Note: the PDK is modified. The flow below ran on ASAP7 with modified .lib files, in which the cells' delays, pin capacitances and power were randomly rescaled. The results are therefore not those of the original ASAP7. The other PDK files (.lef, .gds, wire RC) are unchanged.

### src/rtl/secure_serdes_decryptor_core.sv
// Receive-side SERDES decryptor: deserializes cipher and B-share streams MSB first
// and presents cipher ^ B ^ KEY on a valid/ready byte interface.
module secure_serdes_decryptor_core #(
  parameter logic [7:0] KEY = 8'h34
) (
  input  logic       clk,
  input  logic       rst,
  input  logic       start,
  input  logic       cipher_bit,
  input  logic       b_bit,
  input  logic       plain_ready,
  output logic [7:0] plain_out,
  output logic       plain_valid,
  output logic       busy,
  output logic       done,
  output logic       overrun
);

  typedef enum logic [1:0] {
    IDLE    = 2'd0,
    SHIFT   = 2'd1,
    DECRYPT = 2'd2,
    HOLD    = 2'd3
  } state_t;

  state_t     state;
  state_t     state_next;
  logic [7:0] c_reg;
  logic [7:0] b_reg;
  logic [2:0] bit_cnt;
  logic       handshake;

  assign handshake = (state == HOLD) && plain_valid && plain_ready;
  assign busy      = (state != IDLE);

  always_ff @(posedge clk or posedge rst) begin
    if (rst) begin
      state <= IDLE;
    end else begin
      state <= state_next;
    end
  end

  always_comb begin
    state_next = state;
    case (state)
      IDLE:    if (start) state_next = SHIFT;
      SHIFT:   if (bit_cnt == 3'd7) state_next = DECRYPT;
      DECRYPT: state_next = HOLD;
      HOLD:    if (handshake) state_next = IDLE;
      default: state_next = IDLE;
    endcase
  end

  // Datapath: shift registers, output byte and handshake flags follow the FSM state.
  always_ff @(posedge clk or posedge rst) begin
    if (rst) begin
      c_reg       <= 8'd0;
      b_reg       <= 8'd0;
      bit_cnt     <= 3'd0;
      plain_out   <= 8'd0;
      plain_valid <= 1'b0;
      done        <= 1'b0;
    end else begin
      case (state)
        IDLE: begin
          if (start) begin
            c_reg   <= 8'd0;
            b_reg   <= 8'd0;
            bit_cnt <= 3'd0;
            done    <= 1'b0;
          end
        end
        SHIFT: begin
          c_reg   <= {c_reg[6:0], cipher_bit};
          b_reg   <= {b_reg[6:0], b_bit};
          bit_cnt <= bit_cnt + 3'd1;
        end
        DECRYPT: begin
          plain_out   <= c_reg ^ b_reg ^ KEY;
          plain_valid <= 1'b1;
          bit_cnt     <= 3'd0;
        end
        HOLD: begin
          if (handshake) begin
            plain_valid <= 1'b0;
            done        <= 1'b1;
          end
        end
        default: begin
          plain_valid <= 1'b0;
        end
      endcase
    end
  end

  // A start seen while a frame is in flight is flagged but never disturbs that frame.
  always_ff @(posedge clk or posedge rst) begin
    if (rst) begin
      overrun <= 1'b0;
    end else if (start && (state != IDLE)) begin
      overrun <= 1'b1;
    end
  end

endmodule
### config.mk
export PLATFORM = asap7
export DESIGN_NAME = secure_serdes_decryptor_core
export DESIGN_NICKNAME = d
export VERILOG_FILES = /design/src/rtl/secure_serdes_decryptor_core.sv
export SDC_FILE = /design/constraint.sdc
export NUM_CORES = 1
export LEC_CHECK = 0
export ABC_AREA = 1
export BC_NLDM_LIB_FILES = /design/modified/asap7sc7p5t_AO_RVT_FF_nldm_211120.lib /design/modified/asap7sc7p5t_INVBUF_RVT_FF_nldm_220122.lib /design/modified/asap7sc7p5t_OA_RVT_FF_nldm_211120.lib /design/modified/asap7sc7p5t_SIMPLE_RVT_FF_nldm_211120.lib /design/modified/asap7sc7p5t_SEQ_RVT_FF_nldm_220123.lib
export BUFFER_PORTS_ARGS = -buffer_cell BUFx2_ASAP7_75t_R
export CORE_ASPECT_RATIO = 1.25
export CORE_MARGIN = 0.5
export CORE_UTILIZATION = 25
export CORNER = BC
export CTS_BUF_LIST = BUFx4_ASAP7_75t_R BUFx8_ASAP7_75t_R BUFx16f_ASAP7_75t_R
export CTS_CLUSTER_DIAMETER = 50
export DETAILED_ROUTE_END_ITERATION = 7
export REMOVE_ABC_BUFFERS = 1
export SLEW_MARGIN = 25
export SYNTH_ARGS = -nofsm -noshare
export SYNTH_HDL_FRONTEND = slang
export SYNTH_SLANG_ARGS = --single-unit
### constraint.sdc
# times in ps, capacitances in fF
create_clock -name clk -period 495 [get_ports clk]
set_input_delay 49.5 -clock clk [delete_from_list [all_inputs] [get_ports clk]]
set_output_delay 49.5 -clock clk [all_outputs]
set_load 3 [all_outputs]
### asap7_excerpts/config.mk
# Some lines of asap7/config.mk
# A value set with ?= is a default, which the design's own settings replace.
export DONT_USE_CELLS          = *x1p*_ASAP7* *xp*_ASAP7*
export DONT_USE_CELLS          += SDF* ICG*
export IO_PLACER_H             ?= M4
export IO_PLACER_V             ?= M5
export MIN_ROUTING_LAYER       ?= M2
export MIN_CLK_ROUTING_LAYER   ?= M4
export MAX_ROUTING_LAYER       ?= M7
### asap7_excerpts/tech.lef
# Some lines of asap7/lef/asap7_tech_1x_201209.lef
LAYER M2
  TYPE ROUTING ;
  DIRECTION HORIZONTAL ;
  WIDTH 0.018 ;
  PITCH 0.045 0.036 ;
END M2
LAYER M3
  TYPE ROUTING ;
  DIRECTION VERTICAL ;
  PITCH 0.036 ;
  WIDTH 0.018 ;
END M3
LAYER M4
  TYPE ROUTING ;
  DIRECTION HORIZONTAL ;
  PITCH 0.048 ;
  WIDTH 0.024 ;
END M4
LAYER M5
  TYPE ROUTING ;
  DIRECTION VERTICAL ;
  PITCH 0.048 ;
  WIDTH 0.024 ;
END M5
LAYER M6
  TYPE ROUTING ;
  DIRECTION HORIZONTAL ;
  PITCH 0.064 ;
  WIDTH 0.032 ;
END M6
LAYER M7
  TYPE ROUTING ;
  DIRECTION VERTICAL ;
  PITCH 0.064 ;
  WIDTH 0.032 ;
  TYPE ROUTING ;
  DIRECTION VERTICAL ;
END M7
# Some lines of asap7/lef/asap7sc7p5t_28_R_1x_220121a.lef
SITE asap7sc7p5t
  CLASS CORE ;
  SIZE 0.054 BY 0.270 ;
END asap7sc7p5t
### asap7_excerpts/setRC.tcl
# Some lines of asap7/setRC.tcl
# kohm/um and fF/um, for estimates until the routed wires are extracted.
set_layer_rc -layer M2 -resistance 4.62311E-02 -capacitance 1.84542E-01
set_layer_rc -layer M3 -resistance 3.63251E-02 -capacitance 1.53955E-01
set_layer_rc -layer M4 -resistance 2.03083E-02 -capacitance 1.89434E-01
set_layer_rc -layer M5 -resistance 1.93005E-02 -capacitance 1.71593E-01
set_layer_rc -layer M6 -resistance 1.18619E-02 -capacitance 1.76146E-01
set_layer_rc -layer M7 -resistance 1.25311E-02 -capacitance 1.47030E-01
set_wire_rc -signal -resistance 3.23151E-02 -capacitance 1.73323E-01
set_wire_rc -clock -resistance 5.13971E-02 -capacitance 1.44549E-01
### asap7_excerpts/modified/cells.lib
/* modified .lib (not the original values) */
/* Excerpt of the modified library that the flow read. It holds, for a selection of cell families,
   the type with the most instances after synthesis of the first run. It also covers part of the
   worst setup path after synthesis of the first run. Delay tables are given for some arcs of that
   path, cut to the rows and columns near its slews and loads. Where several tables fit an arc's
   edges, the slowest sets its delay; tables that set no delay on this path are left out. The other
   tables are samples, cut to their first index points. Units and nominal conditions, the same in
   each file, are given once. Other cells, attributes and tables are omitted. */
/* /design/modified/asap7sc7p5t_AO_RVT_FF_nldm_211120.lib (modified) */
library (asap7sc7p5t_AO_RVT_FF_nldm_211120) {
  delay_model : table_lookup;
  capacitive_load_unit (1,ff);
  leakage_power_unit : "1pW";
  time_unit : "1ps";
  voltage_unit : "1V";
  input_threshold_pct_fall : 50;
  input_threshold_pct_rise : 50;
  nom_voltage : 0.77;
  output_threshold_pct_fall : 50;
  output_threshold_pct_rise : 50;
  slew_lower_threshold_pct_fall : 10;
  slew_lower_threshold_pct_rise : 10;
  slew_upper_threshold_pct_fall : 90;
  slew_upper_threshold_pct_rise : 90;
  lu_table_template (delay_template_7x7_x1) {
    variable_1 : input_net_transition;
    variable_2 : total_output_net_capacitance;
  }
  cell (AO21x1_ASAP7_75t_R) {
    area : 0.08748;
    leakage_power () {
      value : 94.3174;
    }
    pin (Y) {
      direction : output;
      function : "(A1 * A2) + (B)";
    }
    pin (A1) {
      direction : input;
      capacitance : 0.675809;
    }
    pin (A2) {
      direction : input;
      capacitance : 0.691249;
    }
    pin (B) {
      direction : input;
      capacitance : 0.691565;
    }
  }
  cell (AO21x2_ASAP7_75t_R) {
    area : 0.10206;
    pin (Y) {
      direction : output;
      function : "(A1 * A2) + (B)";
      timing () {
        related_pin : "B";
        timing_sense : positive_unate;
        timing_type : combinational;
        when : "(!A1 * A2)";
        cell_rise (delay_template_7x7_x1) {
          index_1 ("40, 80, 160");
          index_2 ("1.44, 2.88, 5.76");
          values ( \
            "34.3117, 38.4233, 45.684", \
            "42.1891, 46.4839, 53.8951", \
            "51.7306, 56.4631, 64.1768" \
          );
        }
      }
    }
    pin (A1) {
      direction : input;
      capacitance : 0.675402;
    }
    pin (A2) {
      direction : input;
      capacitance : 0.692758;
    }
    pin (B) {
      direction : input;
      capacitance : 0.693034;
    }
  }
}
/* /design/modified/asap7sc7p5t_INVBUF_RVT_FF_nldm_220122.lib (modified) */
library (asap7sc7p5t_INVBUF_RVT_FF_nldm_211120) {
  lu_table_template (delay_template_7x7_x1) {
    variable_1 : input_net_transition;
    variable_2 : total_output_net_capacitance;
  }
  cell (BUFx12f_ASAP7_75t_R) {
    area : 0.26244;
    pin (Y) {
      direction : output;
      function : "A";
      timing () {
        related_pin : "A";
        timing_sense : positive_unate;
        timing_type : combinational;
        cell_fall (delay_template_7x7_x1) {
          index_1 ("20, 40");
          index_2 ("5.76, 11.52");
          values ( \
            "29.0073, 32.0374", \
            "36.5058, 39.6912" \
          );
        }
      }
    }
    pin (A) {
      direction : input;
      capacitance : 2.54971;
    }
  }
  cell (BUFx6f_ASAP7_75t_R) {
    area : 0.1458;
    leakage_power () {
      value : 216.572;
    }
    pin (Y) {
      direction : output;
      function : "A";
    }
    pin (A) {
      direction : input;
      capacitance : 1.3065;
    }
  }
  cell (INVx1_ASAP7_75t_R) {
    area : 0.04374;
    leakage_power () {
      value : 31.3116;
    }
    pin (Y) {
      direction : output;
      function : "!A";
    }
    pin (A) {
      direction : input;
      capacitance : 0.587996;
    }
  }
  cell (INVx5_ASAP7_75t_R) {
    area : 0.10206;
    pin (Y) {
      direction : output;
      function : "!A";
      timing () {
        related_pin : "A";
        timing_sense : negative_unate;
        timing_type : combinational;
        cell_fall (delay_template_7x7_x1) {
          index_1 ("10, 20, 40");
          index_2 ("5.76, 11.52");
          values ( \
            "13.4148, 18.8702", \
            "17.0471, 24.0863", \
            "21.6335, 31.0261" \
          );
        }
      }
    }
    pin (A) {
      direction : input;
      capacitance : 2.77644;
    }
  }
  cell (INVx6_ASAP7_75t_R) {
    area : 0.11664;
    pin (Y) {
      direction : output;
      function : "!A";
      timing () {
        related_pin : "A";
        timing_sense : negative_unate;
        timing_type : combinational;
        cell_rise (delay_template_7x7_x1) {
          index_1 ("80, 160");
          index_2 ("5.76, 11.52, 23.04");
          values ( \
            "32.1232, 44.4377, 62.569", \
            "43.9421, 60.1298, 85.1281" \
          );
        }
      }
    }
    pin (A) {
      direction : input;
      capacitance : 3.32522;
    }
  }
}
/* /design/modified/asap7sc7p5t_OA_RVT_FF_nldm_211120.lib (modified) */
library (asap7sc7p5t_OA_RVT_FF_nldm_211120) {
  lu_table_template (delay_template_7x7_x1) {
    variable_1 : input_net_transition;
    variable_2 : total_output_net_capacitance;
  }
  power_lut_template (power_template_7x7_x1) {
    variable_1 : input_transition_time;
    variable_2 : total_output_net_capacitance;
  }
  cell (OAI21x1_ASAP7_75t_R) {
    area : 0.11664;
    leakage_power () {
      value : 79.6699;
    }
    pin (Y) {
      direction : output;
      function : "(!A1 * !A2) + (!B)";
      timing () {
        related_pin : "A2";
        timing_sense : negative_unate;
        timing_type : combinational;
        cell_rise (delay_template_7x7_x1) {
          index_1 ("10, 20");
          index_2 ("0.72, 1.44");
          values ( \
            "9.5007, 11.5576", \
            "11.4721, 13.8216" \
          );
        }
      }
      internal_power () {
        related_pin : "B";
        when : "(!A1 * A2)";
        rise_power (power_template_7x7_x1) {
          index_1 ("5, 10");
          index_2 ("0.72, 1.44, 2.88");
          values ( \
            "0.255549, 0.26049, 0.267362", \
            "0.249629, 0.25261, 0.258911" \
          );
        }
      }
    }
    pin (A1) {
      direction : input;
      capacitance : 0.978976;
    }
    pin (A2) {
      direction : input;
      capacitance : 0.852347;
    }
    pin (B) {
      direction : input;
      capacitance : 1.08932;
    }
  }
}
/* /design/modified/asap7sc7p5t_SIMPLE_RVT_FF_nldm_211120.lib (modified) */
library (asap7sc7p5t_SIMPLE_RVT_FF_nldm_250407) {
  lu_table_template (delay_template_7x7) {
    variable_1 : input_net_transition;
    variable_2 : total_output_net_capacitance;
  }
  power_lut_template (power_template_7x7) {
    variable_1 : input_transition_time;
    variable_2 : total_output_net_capacitance;
  }
  cell (AND2x2_ASAP7_75t_R) {
    area : 0.08748;
    cell_leakage_power : 74.0255;
    leakage_power () {
      value : 74.0255;
    }
    pin (Y) {
      direction : output;
      function : "(A * B)";
      timing () {
        related_pin : "A";
        timing_sense : positive_unate;
        timing_type : combinational;
        cell_rise (delay_template_7x7) {
          index_1 ("5, 10, 20");
          index_2 ("1.44, 2.88, 5.76");
          values ( \
            "23.7489, 27.8154, 34.8302", \
            "25.334, 29.3967, 36.4022", \
            "28.1631, 32.2472, 39.2735" \
          );
        }
      }
    }
    pin (A) {
      direction : input;
      capacitance : 0.62208;
    }
    pin (B) {
      direction : input;
      capacitance : 0.634712;
    }
  }
  cell (NAND2x1_ASAP7_75t_R) {
    area : 0.08748;
    cell_leakage_power : 65.7205;
    leakage_power () {
      value : 65.7205;
    }
    pin (Y) {
      direction : output;
      function : "(!A) + (!B)";
      timing () {
        related_pin : "A";
        timing_sense : negative_unate;
        timing_type : combinational;
        cell_rise (delay_template_7x7) {
          index_1 ("5, 10, 20");
          index_2 ("0.72, 1.44");
          values ( \
            "10.8569, 13.6601", \
            "13.1516, 15.9715", \
            "17.212, 20.5673" \
          );
        }
      }
      internal_power () {
        related_pin : "B";
        rise_power (power_template_7x7) {
          index_1 ("5, 10, 20");
          index_2 ("0.72, 1.44");
          values ( \
            "0.160575, 0.17556", \
            "0.146454, 0.159455", \
            "0.141462, 0.14924" \
          );
        }
      }
    }
    pin (A) {
      direction : input;
      capacitance : 1.03582;
    }
    pin (B) {
      direction : input;
      capacitance : 1.03733;
    }
  }
  cell (NOR2x1_ASAP7_75t_R) {
    area : 0.08748;
    cell_leakage_power : 24.3126;
    leakage_power () {
      value : 24.3126;
    }
    pin (Y) {
      direction : output;
      function : "(!A * !B)";
      timing () {
        related_pin : "A";
        timing_sense : negative_unate;
        timing_type : combinational;
        cell_rise (delay_template_7x7) {
          index_1 ("5, 10, 20");
          index_2 ("0.72, 1.44");
          values ( \
            "7.89409, 10.0919", \
            "9.31204, 11.58", \
            "11.1388, 13.8429" \
          );
        }
      }
    }
    pin (A) {
      direction : input;
      capacitance : 1.19838;
    }
    pin (B) {
      direction : input;
      capacitance : 1.21461;
    }
  }
  cell (OR2x2_ASAP7_75t_R) {
    area : 0.08748;
    cell_leakage_power : 114.275;
    leakage_power () {
      value : 114.275;
    }
    pin (Y) {
      direction : output;
      function : "(A) + (B)";
      timing () {
        related_pin : "A";
        timing_sense : positive_unate;
        timing_type : combinational;
        cell_rise (delay_template_7x7) {
          index_1 ("5, 10");
          index_2 ("1.44, 2.88, 5.76");
          values ( \
            "15.9977, 18.6357, 23.286", \
            "17.7457, 20.3768, 25.0358" \
          );
        }
      }
    }
    pin (A) {
      direction : input;
      capacitance : 0.476519;
    }
    pin (B) {
      direction : input;
      capacitance : 0.474795;
    }
  }
  cell (TIEHIx1_ASAP7_75t_R) {
    area : 0.04374;
    cell_leakage_power : 0.691877;
    leakage_power () {
      value : 0.691877;
    }
    pin (H) {
      direction : output;
      function : "1";
    }
  }
  cell (XNOR2x2_ASAP7_75t_R) {
    area : 0.16038;
    cell_leakage_power : 92.619;
    leakage_power () {
      value : 92.619;
    }
    pin (Y) {
      direction : output;
      function : "(A * B) + (!A * !B)";
      timing () {
        related_pin : "A";
        timing_sense : non_unate;
        timing_type : combinational;
        cell_rise (delay_template_7x7) {
          index_1 ("5, 10, 20");
          index_2 ("1.44, 2.88");
          values ( \
            "40.8485, 45.3153", \
            "43.1247, 47.6021", \
            "47.1084, 51.5801" \
          );
        }
      }
    }
    pin (A) {
      direction : input;
      capacitance : 0.930726;
    }
    pin (B) {
      direction : input;
      capacitance : 0.872332;
    }
  }
}
/* /design/modified/asap7sc7p5t_SEQ_RVT_FF_nldm_220123.lib (modified) */
library (asap7sc7p5t_SEQ_RVT_FF_nldm_220123) {
  lu_table_template (delay_template_7x7) {
    variable_1 : input_net_transition;
    variable_2 : total_output_net_capacitance;
  }
  power_lut_template (passive_power_template_7x1) {
    variable_1 : input_transition_time;
  }
  cell (DFFASRHQNx1_ASAP7_75t_R) {
    area : 0.37908;
    leakage_power () {
      value : 139.19;
    }
    pin (QN) {
      direction : output;
      function : "IQN";
      timing () {
        related_pin : "CLK";
        timing_sense : non_unate;
        timing_type : rising_edge;
        cell_fall (delay_template_7x7) {
          index_1 ("5, 10");
          index_2 ("5.76, 11.52, 23.04");
          values ( \
            "98.1184, 125.151, 173.406", \
            "100.789, 127.821, 176.034" \
          );
        }
      }
    }
    pin (CLK) {
      direction : input;
      capacitance : 0.447805;
      internal_power () {
        when : "(!D * !RESETN * !SETN * !QN)";
        rise_power (passive_power_template_7x1) {
          index_1 ("5, 10, 20");
          values ( \
            "0.18063, 0.178016, 0.175485" \
          );
        }
      }
    }
    pin (D) {
      direction : input;
      capacitance : 0.554852;
    }
    pin (RESETN) {
      direction : input;
      capacitance : 0.714589;
    }
    pin (SETN) {
      direction : input;
      capacitance : 1.03637;
    }
    ff (IQN,IQNN) {
      clear : "!SETN";
      clocked_on : "CLK";
      next_state : "!D";
      preset : "!RESETN";
    }
  }
}
# results with the modified .lib
* After elaboration in Yosys (flattened, before gate mapping)
Cells that the tools add are included.
** Operators by class
- Add/sub/neg operators :: 1
- Equality and inequality tests :: 7
- Mux-type cells :: 14
- Bitwise gates (word level) :: 2
- Reduce and logical (&&, ||, !) cells :: 14
** Operators with widths (count)
- $pmux 8 s2 :: 2
- $pmux 3 s3 :: 1
- $mux 8 :: 1
- $pmux 2 s4 :: 1
- $reduce_bool 2->1 :: 4
- $xor 8x8->8 :: 1
- $mux 2 :: 3
- $ne 2x2->1 const B :: 3
- $reduce_and 2->1 :: 3
- $reduce_and 3->1 :: 2
- $eq 2x2->1 const B :: 2
- $pmux 1 s2 :: 2
- $add 3x1->3 const B :: 1
- $eq 3x3->1 const B :: 1
- $logic_and 1x1->1 :: 3
- $mux 1 :: 3
- $mux 3 :: 1
- $not 3->3 :: 1
- $reduce_bool 3->1 :: 1
- $eq 2x1->1 const B :: 1
- $logic_not 2->1 :: 1
** Storage, ports and cells
- Flip-flop bits (word level) :: 32
- Input port bits :: 6
- Output and inout port bits :: 12
- Logic and storage cells :: 46

* Depth between registers and ports, before layout
Gate-level depths: netlist of the first run.
- Depth in word-level cells :: 5
- Depth in mapped cells :: 6
- Mapped depth without buffers :: 6

* Least setup slack after synthesis of the first run
No wires, ideal clock.
- Path type :: register to register
- From :: reg state[1]
- To :: reg b_reg[0]
- Setup time :: 27.2 ps
- Arrival :: 237.3 ps
- Required time :: 467.8 ps
- Path slack :: 230.4 ps
- Cell stages (with the launch flop) :: 6
- Buffers on the path :: 1
- Period minus slack after synthesis :: 264.6 ps
- Cells stage by stage :: DFFASRHQNx1 > INVx6 > AO21x2 > INVx5 > BUFx12f > OAI21x1
** Between the ends
- Word-level cells in the longest chain between the ends :: 3
- Elaborated cells on any way between the ends :: 6
- Those cells by class :: eq/ne: 2; mux: 1; reduce/logical: 3
** Ends and longest elaborated chain
- start, declared :: RTL line 26 : state_t state;
- start signal, assigned :: RTL line 40 : state <= state_next;
- $eq 2x1->1 or $logic_not 2->1 (tied branches) :: RTL line 65 : case (state)
- $reduce_bool 2->1 (no line) or $ne 2x2->1 (tied branches)
- $reduce_and 2->1 (no line)
- end signal, assigned :: RTL line 76 : b_reg <= {b_reg[6:0], b_bit};
- end, declared :: RTL line 29 : logic [7:0] b_reg;
Several ways; a longest one is shown, not always the timed one.
A chain may end at the register's enable or synchronous reset.

* Final worst setup path of the first run
- From :: reg state[0]
- To :: out busy
** Between the ends
- Word-level cells in the longest chain between the ends :: 1
** Ends and longest elaborated chain
- $reduce_bool 2->1 :: RTL line 34 : assign busy = (state != IDLE);
- end, declared :: RTL line 14 : output logic busy,
Every way passes these cells.

* Cells and area after synthesis of the first run, for the excerpt's cell types
** Instances and area
- NAND2x1 :: count 33, area 2.887 µm²
- DFFASRHQNx1 :: count 32, area 12.131 µm²
- INVx1 :: count 31, area 1.356 µm²
- OAI21x1 :: count 29, area 3.383 µm²
- XNOR2x2 :: count 5, area 0.802 µm²
- AO21x1 :: count 3, area 0.262 µm²
- BUFx6f :: count 2, area 0.292 µm²
- NOR2x1 :: count 2, area 0.175 µm²
- BUFx12f :: count 1, area 0.262 µm²
- INVx6 :: count 1, area 0.117 µm²
- AO21x2 :: count 1, area 0.102 µm²
- INVx5 :: count 1, area 0.102 µm²
- AND2x2 :: count 1, area 0.087 µm²
- OR2x2 :: count 1, area 0.087 µm²
- TIEHIx1 :: count 1, area 0.044 µm²
- types not in the excerpt (8) :: count 14, area 1.881 µm²
- total :: count 158, area 23.970 µm²

* Cell delays on the worst setup path before layout of the first run
No wires, ideal clock.
** Launch
- Path type :: register to register
- Clock arrival at the launching flip-flop :: 0.0 ps
** Arc by arc
- DFFASRHQNx1 :: timing arc CLK->QN, edge in and out rise->fall, slew at the input 0.0 ps, fanout 5, load capacitance 7.50 fF, arc delay 103.6 ps
- INVx6 :: timing arc A->Y, edge in and out fall->rise, slew at the input 84.3 ps, fanout 4, load capacitance 5.94 fF, arc delay 33.1 ps
- AO21x2 :: timing arc B->Y, edge in and out rise->rise, slew at the input 41.4 ps, fanout 1, load capacitance 2.78 fF, arc delay 38.4 ps
- INVx5 :: timing arc A->Y, edge in and out rise->fall, slew at the input 22.6 ps, fanout 7, load capacitance 7.66 fF, arc delay 20.1 ps
- BUFx12f :: timing arc A->Y, edge in and out fall->fall, slew at the input 24.7 ps, fanout 10, load capacitance 8.52 fF, arc delay 32.2 ps
- OAI21x1 :: timing arc A2->Y, edge in and out fall->rise, slew at the input 14.4 ps, fanout 1, load capacitance 0.55 fF, arc delay 9.9 ps
** End of the path
- Arrival :: 237.3 ps
- Required time :: 467.8 ps
- Path slack :: 230.4 ps

# results with the modified .lib
==> results.ini, run 1 <==
[clock_network]
cts_tree = done
cts_setup_buffers = 0
cts-resized-gates = 0
clock_sinks = 32
clk_pin_slew_ps = 26
root_buffer = BUFx4
clock_latency_ps = 73
cts_made_buffers = 5
cts.path.max_buffers = 2
h-tree-depth = 2

[routing]
wirelength_um = 323
drc = 0
drtIter0Drc = 16
postRouteAntennaNets = 0
via_count = 1374
drt-pass1-iter-count = 2
detail_route.wl_per_cell_um = 1.10
viasPerCell = 4.69

[die]
start_util = 0.255
io_pins = 18
rows = 40
die-area_sq_um = 117
die_y_um = 11.9
core-area_sq_um = 93.9
dieWidth_um = 9.76

[placement]
hpwl_um = 231
dpl_cell_area_sq_um = 28.3
place_congestion = 0.519
preCtsSetupSlack_ps = 205
portBuffers = 17

[global_route]
grt_pass1_vias = 1297
track_usage = 0.0393
grt_max_degree = 33
grt_overflow = 0
grt_pass1_wl_um = 572

[synthesis]
synth_top_area_frac = 0.506
ys_seq_area_frac = 0.506
synthAdderAreaFrac = 0
synthXorXnorAreaFrac = 0.0535
synth_top_area_cell = DFFASRHQNx1
ys_ff_latch = 32
yosys-top-cells-area = DFFASRHQNx1 51%, OAI21x1 14%, NAND2x1 12%, INVx1 5.7%, XNOR2x2 3.3%
synthSimpleGateAreaFrac = 0.161
synth_comb_area_leader = compound AO/OA/AOI/OAI gates
synth_area_per_cell_sq_um = 0.152
synthesis.area_sq_um = 24.0
synth_cells = 158
synth_warnings = 1
synth_compound_area_frac = 0.181
synth.distinct_cells = 23

[sta]
whs_ps = 1.24
fmax_mhz = 2780
finClkSkew_ps = 3.89
setup_ws_ps = 135
rsz0062_at_grt = no
maxSlewViolCount = 0
slew_headroom = 0.630
hold_viol_final = 0
setup_viol = 0
timing.final.crit_share = 0.728
min_period_ps = 360
fin_tns_setup_ps = 0
worstMarginPinSlew_ps = 118

[layout]
fin_area_sq_um = 29.2
n_antenna_cell = 0
final_layout_size_suffix_gt1_frac = 0.221
final_util = 0.311
nets = 218
area_delta_synth_final_pct = 21.8

[worst_setup_path]
arrival_ps = 311
cp_slowest_cell = DFFASRHQNx1
endpoint_kind = output port
crit_path_max_fanout = 7
worstSetupStartpointType = register
r2r.worst_path.cells = 6
crit_required_ps = 446
path_cells = NAND2x1, BUFx2
crit_type = register to output port
max_stage_delay_ps = 125

[power]
vdd_drop_max_uv = 2180
leakage_nw = 10.0
power_density_nw_per_um2 = 12000

[run]
cap_violations = 0

[min_path]
hold_depth = 4
hp-class = input port to register

[status]
status = completed

through the flow:
step,instances,total power [mW]
global route,293,0.370
floorplan,185,0.270
detailed placement,283,0.301
CTS,293,0.355
finish,293,0.350
global placement,283,0.300
cells in the mapped netlist:
master and instances:
AND2x2 1, AO21x1 3, AO21x2 1, BUFx12f 1, BUFx4f 1, BUFx6f 2, DFFASRHQNx1 32, INVx1 31
INVx3 1, INVx5 1, INVx6 1, NAND2x1 33, NAND2x2 1, NAND3x1 2, NOR2x1 2, NOR2x2 1
OA21x2 3, OAI21x1 29, OAI22x1 2, OR2x2 1, TIEHIx1 1, XNOR2x2 5, XOR2x2 3
per-layer routing:
| layer | routed length (um) | GRT usage | part of all wire | vias to the layer above |
|---|---|---|---|---|
| M1 | - | - | - | 552 |
| M2 | 131 | 0.0789 | 0.41 | 765 |
| M3 | 158 | 0.0774 | 0.49 | 44 |
| M4 | 19 | 0.0154 | 0.059 | 13 |
| M5 | 13 | 0.0218 | 0.040 | 0 |
| M6 | 0 | 0 | 0 | 0 |
| M7 | 0 | 0 | 0 | - |
logic make-up (layout without fill, tap and decap cells):
group,count (synthesis),after routing
simple gates,41,41
xor+xnor,8,8
compound gates,38,38
flops,32,32
buf+inv,38,62
other cells,1,32
power by group:
| part | internal (mW) | switching [mW] |
|---|---|---|
| Clock | 0.0192 | 0.0336 |
| Sequential | 0.0743 | 0.0372 |
| Combinational | 0.0610 | 0.125 |
| Total | 0.154 | 0.196 |
layout by cell type, fill, tap and decap left out, drive strengths merged:
cell type	instances
DFFASRHQN	32
OR2	1
BUF	25
OA21	3
AO21	4
NAND3	2
OAI22	2
AND2	1
INV	37
OAI21	29
XNOR2	5
TIEHI	32
XOR2	3
NAND2	34
NOR2	3
timing repair:
| item | 4_1_cts | 5_1_grt |
|---|---|---|
| hold buffers | 2 | 0 |
| endpoints found under the hold margin | 2 | 0 |
| setup endpoints to repair | 0 | 0 |
path summary, 6_finish.rpt:
path	startpoint	endpoint	slack, ps
worst max register to register	state[1]	state[0]	202
worst max-delay path	state[0]	busy	135
max in group asynchronous	rst	bit_cnt[1]	455
worst min-delay path	start	state[0]	1
worst min register to register	bit_cnt[1]	bit_cnt[1]	62
min in group asynchronous	rst	plain_out[7]	9
worst max-delay path: cells and delay by family, from the launching register on:
family / cells / cell delay, ps
buffers and inverters: 1 / 48
DFF: 1 / 125
and+or+nand+nor: 1 / 63
cell type report:
type	instances	area [sq um]
Inverter	34	1.65
Tie cell	32	1.40
Sequential cell	32	12.1
Timing Repair Buffer	20	1.47
Clock inverter	3	0.219
Fill cell	460	64.7
Tap cell	80	2.33
Multi-Input combinational cell	87	9.48
Clock buffer	5	0.510
Power figures use the tool's default switching activity.
==> run 2: changes to the inputs <==
==> constraint.sdc (replaced) <==
# times in ps, capacitances in fF
create_clock -name clk -period 300 [get_ports clk]
set_input_delay 30 -clock clk [delete_from_list [all_inputs] [get_ports clk]]
set_output_delay 30 -clock clk [all_outputs]
set_load 3 [all_outputs]
# results with the modified .lib
==> run 2 against run 1 <==
Effect of this change: first-iteration DRC count rose to 2.8 times the previous value; via count up 0.51%; register-to-register slack worse by 150 ps; clock power up 92%; hold slack better by 3.6 ps; final area up 3.1%; final cell count up 3.1%; utilization up 0.98 points; clock skew down 0.41 ps.
==> results.ini, run 2 (synthesis results as in run 1) <==
[layout]
final_common_cell = NAND2x1  ; unchanged
final_layout_size_suffix_gt1_frac = 0.252  ; was 0.221
final_cell_mix = 33 x NAND2x1, 32 x DFFASRHQNx1, 32 x TIEHIx1, 31 x INVx1, 29 x OAI21x1  ; unchanged
fill_cells = 480  ; was 460
fin_area_sq_um = 30.1  ; was 29.2 sq um
area_delta_synth_final_pct = 25.6  ; was 21.8%
final_cells = 302  ; was 293
n_antenna_cell = 0  ; unchanged
nets = 227  ; was 218

[status]
status = completed  ; unchanged

[sta]
fmax_mhz = 3670
min_period_ps = 272
setup_ws_ps = 27.8  ; was 135 ps
slew_headroom = 0.661  ; was 0.630
hold_viol_final = 0  ; unchanged
maxSlewViolCount = 0  ; unchanged
setup_viol = 0  ; unchanged
rsz0062_at_grt = no  ; unchanged
fin_tns_setup_ps = 0  ; unchanged
timing.final.crit_share = 0.907
finClkSkew_ps = 3.48  ; was 3.89 ps
worstMarginPinSlew_ps = 109  ; was 118 ps
whs_ps = 4.82  ; was 1.24 ps

[placement]
portBuffers = 17  ; unchanged
dpl_cell_area_sq_um = 28.5  ; was 28.3 sq um
hpwl_um = 247  ; was 231 um
place_congestion = 0.520  ; was 0.519
preCtsSetupSlack_ps = 40.8  ; was 205 ps
dp.cells = 285  ; was 283

[worst_setup_path]
crit_path_max_fanout = 6  ; was 7
crit_required_ps = 270  ; was 446 ps
crit_type = register to output port  ; unchanged
arrival_ps = 242  ; was 311 ps
reg2reg_slack_ps = 49  ; was 202 ps
worstSetupStartpointType = register  ; unchanged
endpoint_kind = output port  ; unchanged

[routing]
wl_m4_um = 18  ; was 19 um
detail_route.wl_per_cell_um = 1.11  ; was 1.10 um
postRouteAntennaNets = 0  ; unchanged
viasPerCell = 4.57  ; was 4.69
top_layer = M5  ; unchanged
drc = 0  ; unchanged
wl_m3_um = 165  ; was 158 um
route.layer.m2.wl_um = 139  ; was 131 um
drtIter0Drc = 44  ; was 16
via_count = 1381  ; was 1374
wirelength_um = 336  ; was 323 um
drt-pass1-iter-count = 2  ; unchanged

[power]
leakage_nw = 10.6  ; was 10.0 nW
vdd_drop_max_uv = 3890  ; was 2180 uV
power_density_nw_per_um2 = 20000  ; was 12000 nW/um^2

[die]
core-area_sq_um = 93.9  ; unchanged
io_pins = 18  ; unchanged
die_y_um = 11.9  ; unchanged
start_util = 0.255  ; unchanged
dieWidth_um = 9.76  ; unchanged
rows = 40  ; unchanged
die-area_sq_um = 117  ; unchanged

[clock_network]
clock_sinks = 32  ; unchanged
clock_latency_ps = 71  ; was 73 ps
root_buffer = BUFx4  ; unchanged
h-tree-depth = 2  ; unchanged
clk_pin_slew_ps = 24  ; was 26 ps
cts.path.max_buffers = 2  ; unchanged
cts_made_buffers = 5  ; unchanged
cts_tree = done  ; unchanged

[global_route]
grt_pass1_wl_um = 593  ; was 572 um
grt_max_degree = 33  ; unchanged
track_usage = 0.0404  ; was 0.0393
grt_overflow = 0  ; unchanged
grt_pass1_vias = 1352  ; was 1297

[run]
cap_violations = 0  ; unchanged

[min_path]
hp-class = input port to register  ; unchanged

==> run 2: cell types whose count changed in the layout (fill, tap and decap cells not counted), sizes merged <==
cell	delta
BUF	+11
INV	-2
==> run 2: worst paths after layout <==
| kind | start | to | depth (start not counted) |
|---|---|---|---|
| max in group asynchronous | rst | bit_cnt[1] | 4 |
| setup / recovery | state[0] | busy | 2 |
| hold / removal | start | state[0] | 5 |
| setup reg to reg | state[1] | c_reg[0] | 5 |
| min in group asynchronous | rst | plain_out[7] | 4 |
| hold reg to reg | bit_cnt[1] | bit_cnt[1] | 1 |
==> run 2: metal layers <==
| layer | vias up | track usage |
|---|---|---|
| M1 | 570 | - |
| M2 | 760 | 0.0844 |
| M3 | 39 | 0.0798 |
| M4 | 12 | 0.0130 |
| M5 | 0 | 0.0218 |
| M6 | 0 | 0 |
| M7 | - | 0 |
==> run 2: critical path, cell delays in order (launching register included) <==
cell         delay, ps
DFFASRHQNx1         84
NAND2x1             42
BUFx2               44
==> run 2: where the power goes <==
group          internal [mW]  leakage, nW  switching (mW)  total (mW)
Clock                 0.0494        0.615          0.0516       0.101
Combinational          0.107         7.43           0.225       0.331
Sequential             0.123         2.54          0.0477       0.170
Total                  0.279         10.6           0.324       0.603
==> run 2: through the flow <==
step                       util  power (mW)
after floorplan               -       0.445
after global placement    0.303       0.503
after detailed placement  0.303       0.506
after CTS                 0.321       0.613
after global routing      0.321       0.638
final                     0.321       0.603
==> run 2: what timing repair did <==
| item | 4_1_cts | 5_1_grt |
|---|---|---|
| setup buffers | 2 | 0 |
| setup endpoints to repair | 1 | 0 |
| resized for setup | 0 | 0 |
| hold buffers | 7 | 0 |
| endpoints found under the hold margin | 42 | 0 |
==> run 2: area by class of cell <==
cell class,count,area [sq um],area share
multi-input cells,87,9.48,0.315
clock inverters,1,0.0729,0.00242
inverters,34,1.65,0.0547
repair buffers,29,2.19,0.0726
flip-flops and latches,32,12.1,0.403
tie cells,32,1.40,0.0465
clock buffers,7,0.860,0.0286
well taps,80,2.33,0.0775
==> run 3: changes to the inputs <==
--- a/config.mk
+++ b/config.mk
@@ -7,7 +7,6 @@
 export LEC_CHECK = 0
 export ABC_AREA = 1
 export BC_NLDM_LIB_FILES = /design/modified/asap7sc7p5t_AO_RVT_FF_nldm_211120.lib /design/modified/asap7sc7p5t_INVBUF_RVT_FF_nldm_220122.lib /design/modified/asap7sc7p5t_OA_RVT_FF_nldm_211120.lib /design/modified/asap7sc7p5t_SIMPLE_RVT_FF_nldm_211120.lib /design/modified/asap7sc7p5t_SEQ_RVT_FF_nldm_220123.lib
-export BUFFER_PORTS_ARGS = -buffer_cell BUFx2_ASAP7_75t_R
 export CORE_ASPECT_RATIO = 1.25
 export CORE_MARGIN = 0.5
 export CORE_UTILIZATION = 25
@@ -15,8 +14,9 @@
 export CTS_BUF_LIST = BUFx4_ASAP7_75t_R BUFx8_ASAP7_75t_R BUFx16f_ASAP7_75t_R
 export CTS_CLUSTER_DIAMETER = 50
 export DETAILED_ROUTE_END_ITERATION = 7
+export DONT_BUFFER_PORTS = 1
 export REMOVE_ABC_BUFFERS = 1
-export SLEW_MARGIN = 25
+export SLEW_MARGIN = 15
 export SYNTH_ARGS = -nofsm -noshare
 export SYNTH_HDL_FRONTEND = slang
 export SYNTH_SLANG_ARGS = --single-unit
# results with the modified .lib
==> run 3 against run 2 <==
Effect of this change: final area down 2.7%; sequential share of layout area up 1.1 points; sequential power up 9%; non-clock buffer count down 9; first-iteration DRC count down 70%; global-route usage about the same; via count down 0.22%; hold slack better by 2.6 ps.
==> results.ini, run 3 (synthesis results as in run 1) <==
[routing]
drc = 0  ; unchanged
detail_route.wl_per_cell_um = 1.16  ; was 1.11 um
via_count = 1378  ; was 1381
drtIter0Drc = 13  ; was 44
viasPerCell = 4.72  ; was 4.57
drt-pass1-iter-count = 3  ; was 2
postRouteAntennaNets = 0  ; unchanged
wirelength_um = 339  ; was 336 um

[layout]
final_layout_size_suffix_gt1_frac = 0.222  ; was 0.252
fill_cells = 448  ; was 480
nets = 218  ; was 227
n_antenna_cell = 0  ; unchanged
final_cell_mix = 32 x NAND2x1, 32 x DFFASRHQNx1, 32 x TIEHIx1, 31 x INVx1, 29 x OAI21x1  ; was 33 x NAND2x1, 32 x DFFASRHQNx1, 32 x TIEHIx1, 31 x INVx1, 29 x OAI21x1
final_cells = 292  ; was 302
area_delta_synth_final_pct = 22.2  ; was 25.6%

[die]
io_pins = 18  ; unchanged
rows = 40  ; unchanged
die-area_sq_um = 117  ; unchanged
die_y_um = 11.9  ; unchanged
start_util = 0.255  ; unchanged
core-area_sq_um = 93.9  ; unchanged
dieWidth_um = 9.76  ; unchanged

[power]
netSwitchingPower_mw = 0.318  ; was 0.324 mW
vdd_drop_max_uv = 3870  ; was 3890 uV
p_seq_frac = 0.323  ; was 0.283
p_int_mw = 0.256  ; was 0.279 mW
leakage_nw = 10.1  ; was 10.6 nW
p_sw_frac = 0.554  ; was 0.538
power_density_nw_per_um2 = 19600  ; was 20000 nW/um^2
p_total_mw = 0.575  ; was 0.603 mW
pwr-share-comb = 0.536  ; was 0.550
clkPwrFrac = 0.141  ; was 0.168

[clock_network]
clock_sinks = 32  ; unchanged
cts_tree = done  ; unchanged
clock_latency_ps = 71  ; about the same
root_buffer = BUFx4  ; unchanged
cts.path.max_buffers = 2  ; unchanged
h-tree-depth = 2  ; unchanged
clk_pin_slew_ps = 23  ; was 24 ps
cts_made_buffers = 5  ; unchanged

[global_route]
track_usage = 0.0409  ; was 0.0404
grt_pass1_vias = 1353  ; was 1352
grt_overflow = 0  ; unchanged
grt_pass1_wl_um = 603  ; was 593 um
grt_max_degree = 33  ; unchanged

[min_path]
hp-class = input port to register  ; unchanged

[sta]
fin_tns_setup_ps = 0  ; unchanged
hold_viol_final = 0  ; unchanged
rsz0062_at_grt = no  ; unchanged
setup_viol = 0  ; unchanged
timing.final.crit_share = 0.972  ; was 0.907
worstMarginPinSlew_ps = 133  ; was 109 ps
maxSlewViolCount = 0  ; unchanged
setup_ws_ps = 8.52  ; was 27.8 ps
fmax_mhz = 3430  ; was 3670 MHz
min_period_ps = 291  ; was 272 ps
slew_headroom = 0.583  ; was 0.661
finClkSkew_ps = 2.69  ; was 3.48 ps

[run]
cap_violations = 0  ; unchanged

[worst_setup_path]
max_stage_delay_ps = 130  ; was 84 ps
cp_top_family = flip-flops  ; unchanged
path_cells = NAND2x2  ; was NAND2x1, BUFx2
arrival_ps = 261  ; was 242 ps
cp_slowest_cell = DFFASRHQNx1  ; unchanged
crit_required_ps = 270  ; about the same
crit_path_max_fanout = 7  ; was 6
endpoint_kind = output port  ; unchanged
worstSetupStartpointType = register  ; unchanged
crit_buf_inv = 0  ; was 1
crit_type = register to output port  ; unchanged

[placement]
hpwl_um = 237  ; was 247 um
place_congestion = 0.525  ; was 0.520
portBuffers = 0  ; was 17
preCtsSetupSlack_ps = 34.1  ; was 40.8 ps
dp.cells = 267  ; was 285

[status]
status = completed  ; unchanged

run 3: cell count changes in the layout (fill, tap and decap cells not counted):
cell,before,now
NAND2x1,33,32
NAND2x2,1,2
INVx2,0,1
INVx3,2,1
BUFx2,24,16
BUFx3,5,3
BUFx4,5,6
BUFx8,2,0
BUFx6f,0,1
run 3: timing repair:
action | CTS | global route
hold endpoints to repair | 42 | 0
setup buffers | 0 | 2
hold buffers | 16 | 0
setup endpoints to repair | 1 | 1
gates resized for setup | 1 | 0
run 3: path summary, 6_finish.rpt:
check                               end  slack, ps  cells after the start   startpoint
setup / recovery                   busy          9                      1     state[0]
hold / removal              plain_valid          7                      4  plain_ready
setup reg to reg               state[0]         16                      7     state[1]
hold reg to reg              bit_cnt[1]         62                      1   bit_cnt[1]
max in group asynchronous  plain_out[4]        254                      4          rst
min in group asynchronous  plain_out[7]         15                      4          rst
run 3: power groups by stage:
stage	combinational [mW]	sequential [mW]	clock, mW
CTS	0.305	0.188	0.0840
detailed placement	0.294	0.189	0
floorplan	0.264	0.181	0
finish	0.308	0.186	0.0809
global placement	0.293	0.187	0
global route	0.331	0.191	0.0881
run 3: metrics by stage:
| step | hold WS, ps | utilization | area [sq um] |
|---|---|---|---|
| after floorplan | 28.3 | - | 24.7 |
| after global placement | 29.2 | 0.290 | 27.2 |
| after detailed placement | 29.2 | 0.290 | 27.2 |
| after CTS | 6.11 | 0.310 | 29.1 |
| after global routing | 6.32 | 0.312 | 29.3 |
| final | 7.45 | 0.312 | 29.3 |
run 3: area by class of cell:
cell class / instances / area, sq um / share of cell area
inverters: 34 / 1.65 / 0.0562
well taps: 80 / 2.33 / 0.0796
clock inverters: 1 / 0.0583 / 0.00199
flip-flops and latches: 32 / 12.1 / 0.414
repair buffers: 20 / 1.57 / 0.0538
multi-input cells: 87 / 9.54 / 0.326
tie cells: 32 / 1.40 / 0.0478
clock buffers: 6 / 0.612 / 0.0209
run 3: routing by layer:
| metal | global-route usage | up-vias | routed length, um |
|---|---|---|---|
| M7 | 0 | - | 0 |
| M6 | 0 | 0 | 0 |
| M5 | 0.0196 | 0 | 13 |
| M4 | 0.0127 | 12 | 20 |
| M3 | 0.0823 | 40 | 172 |
| M2 | 0.0862 | 775 | 132 |
| M1 | - | 551 | - |
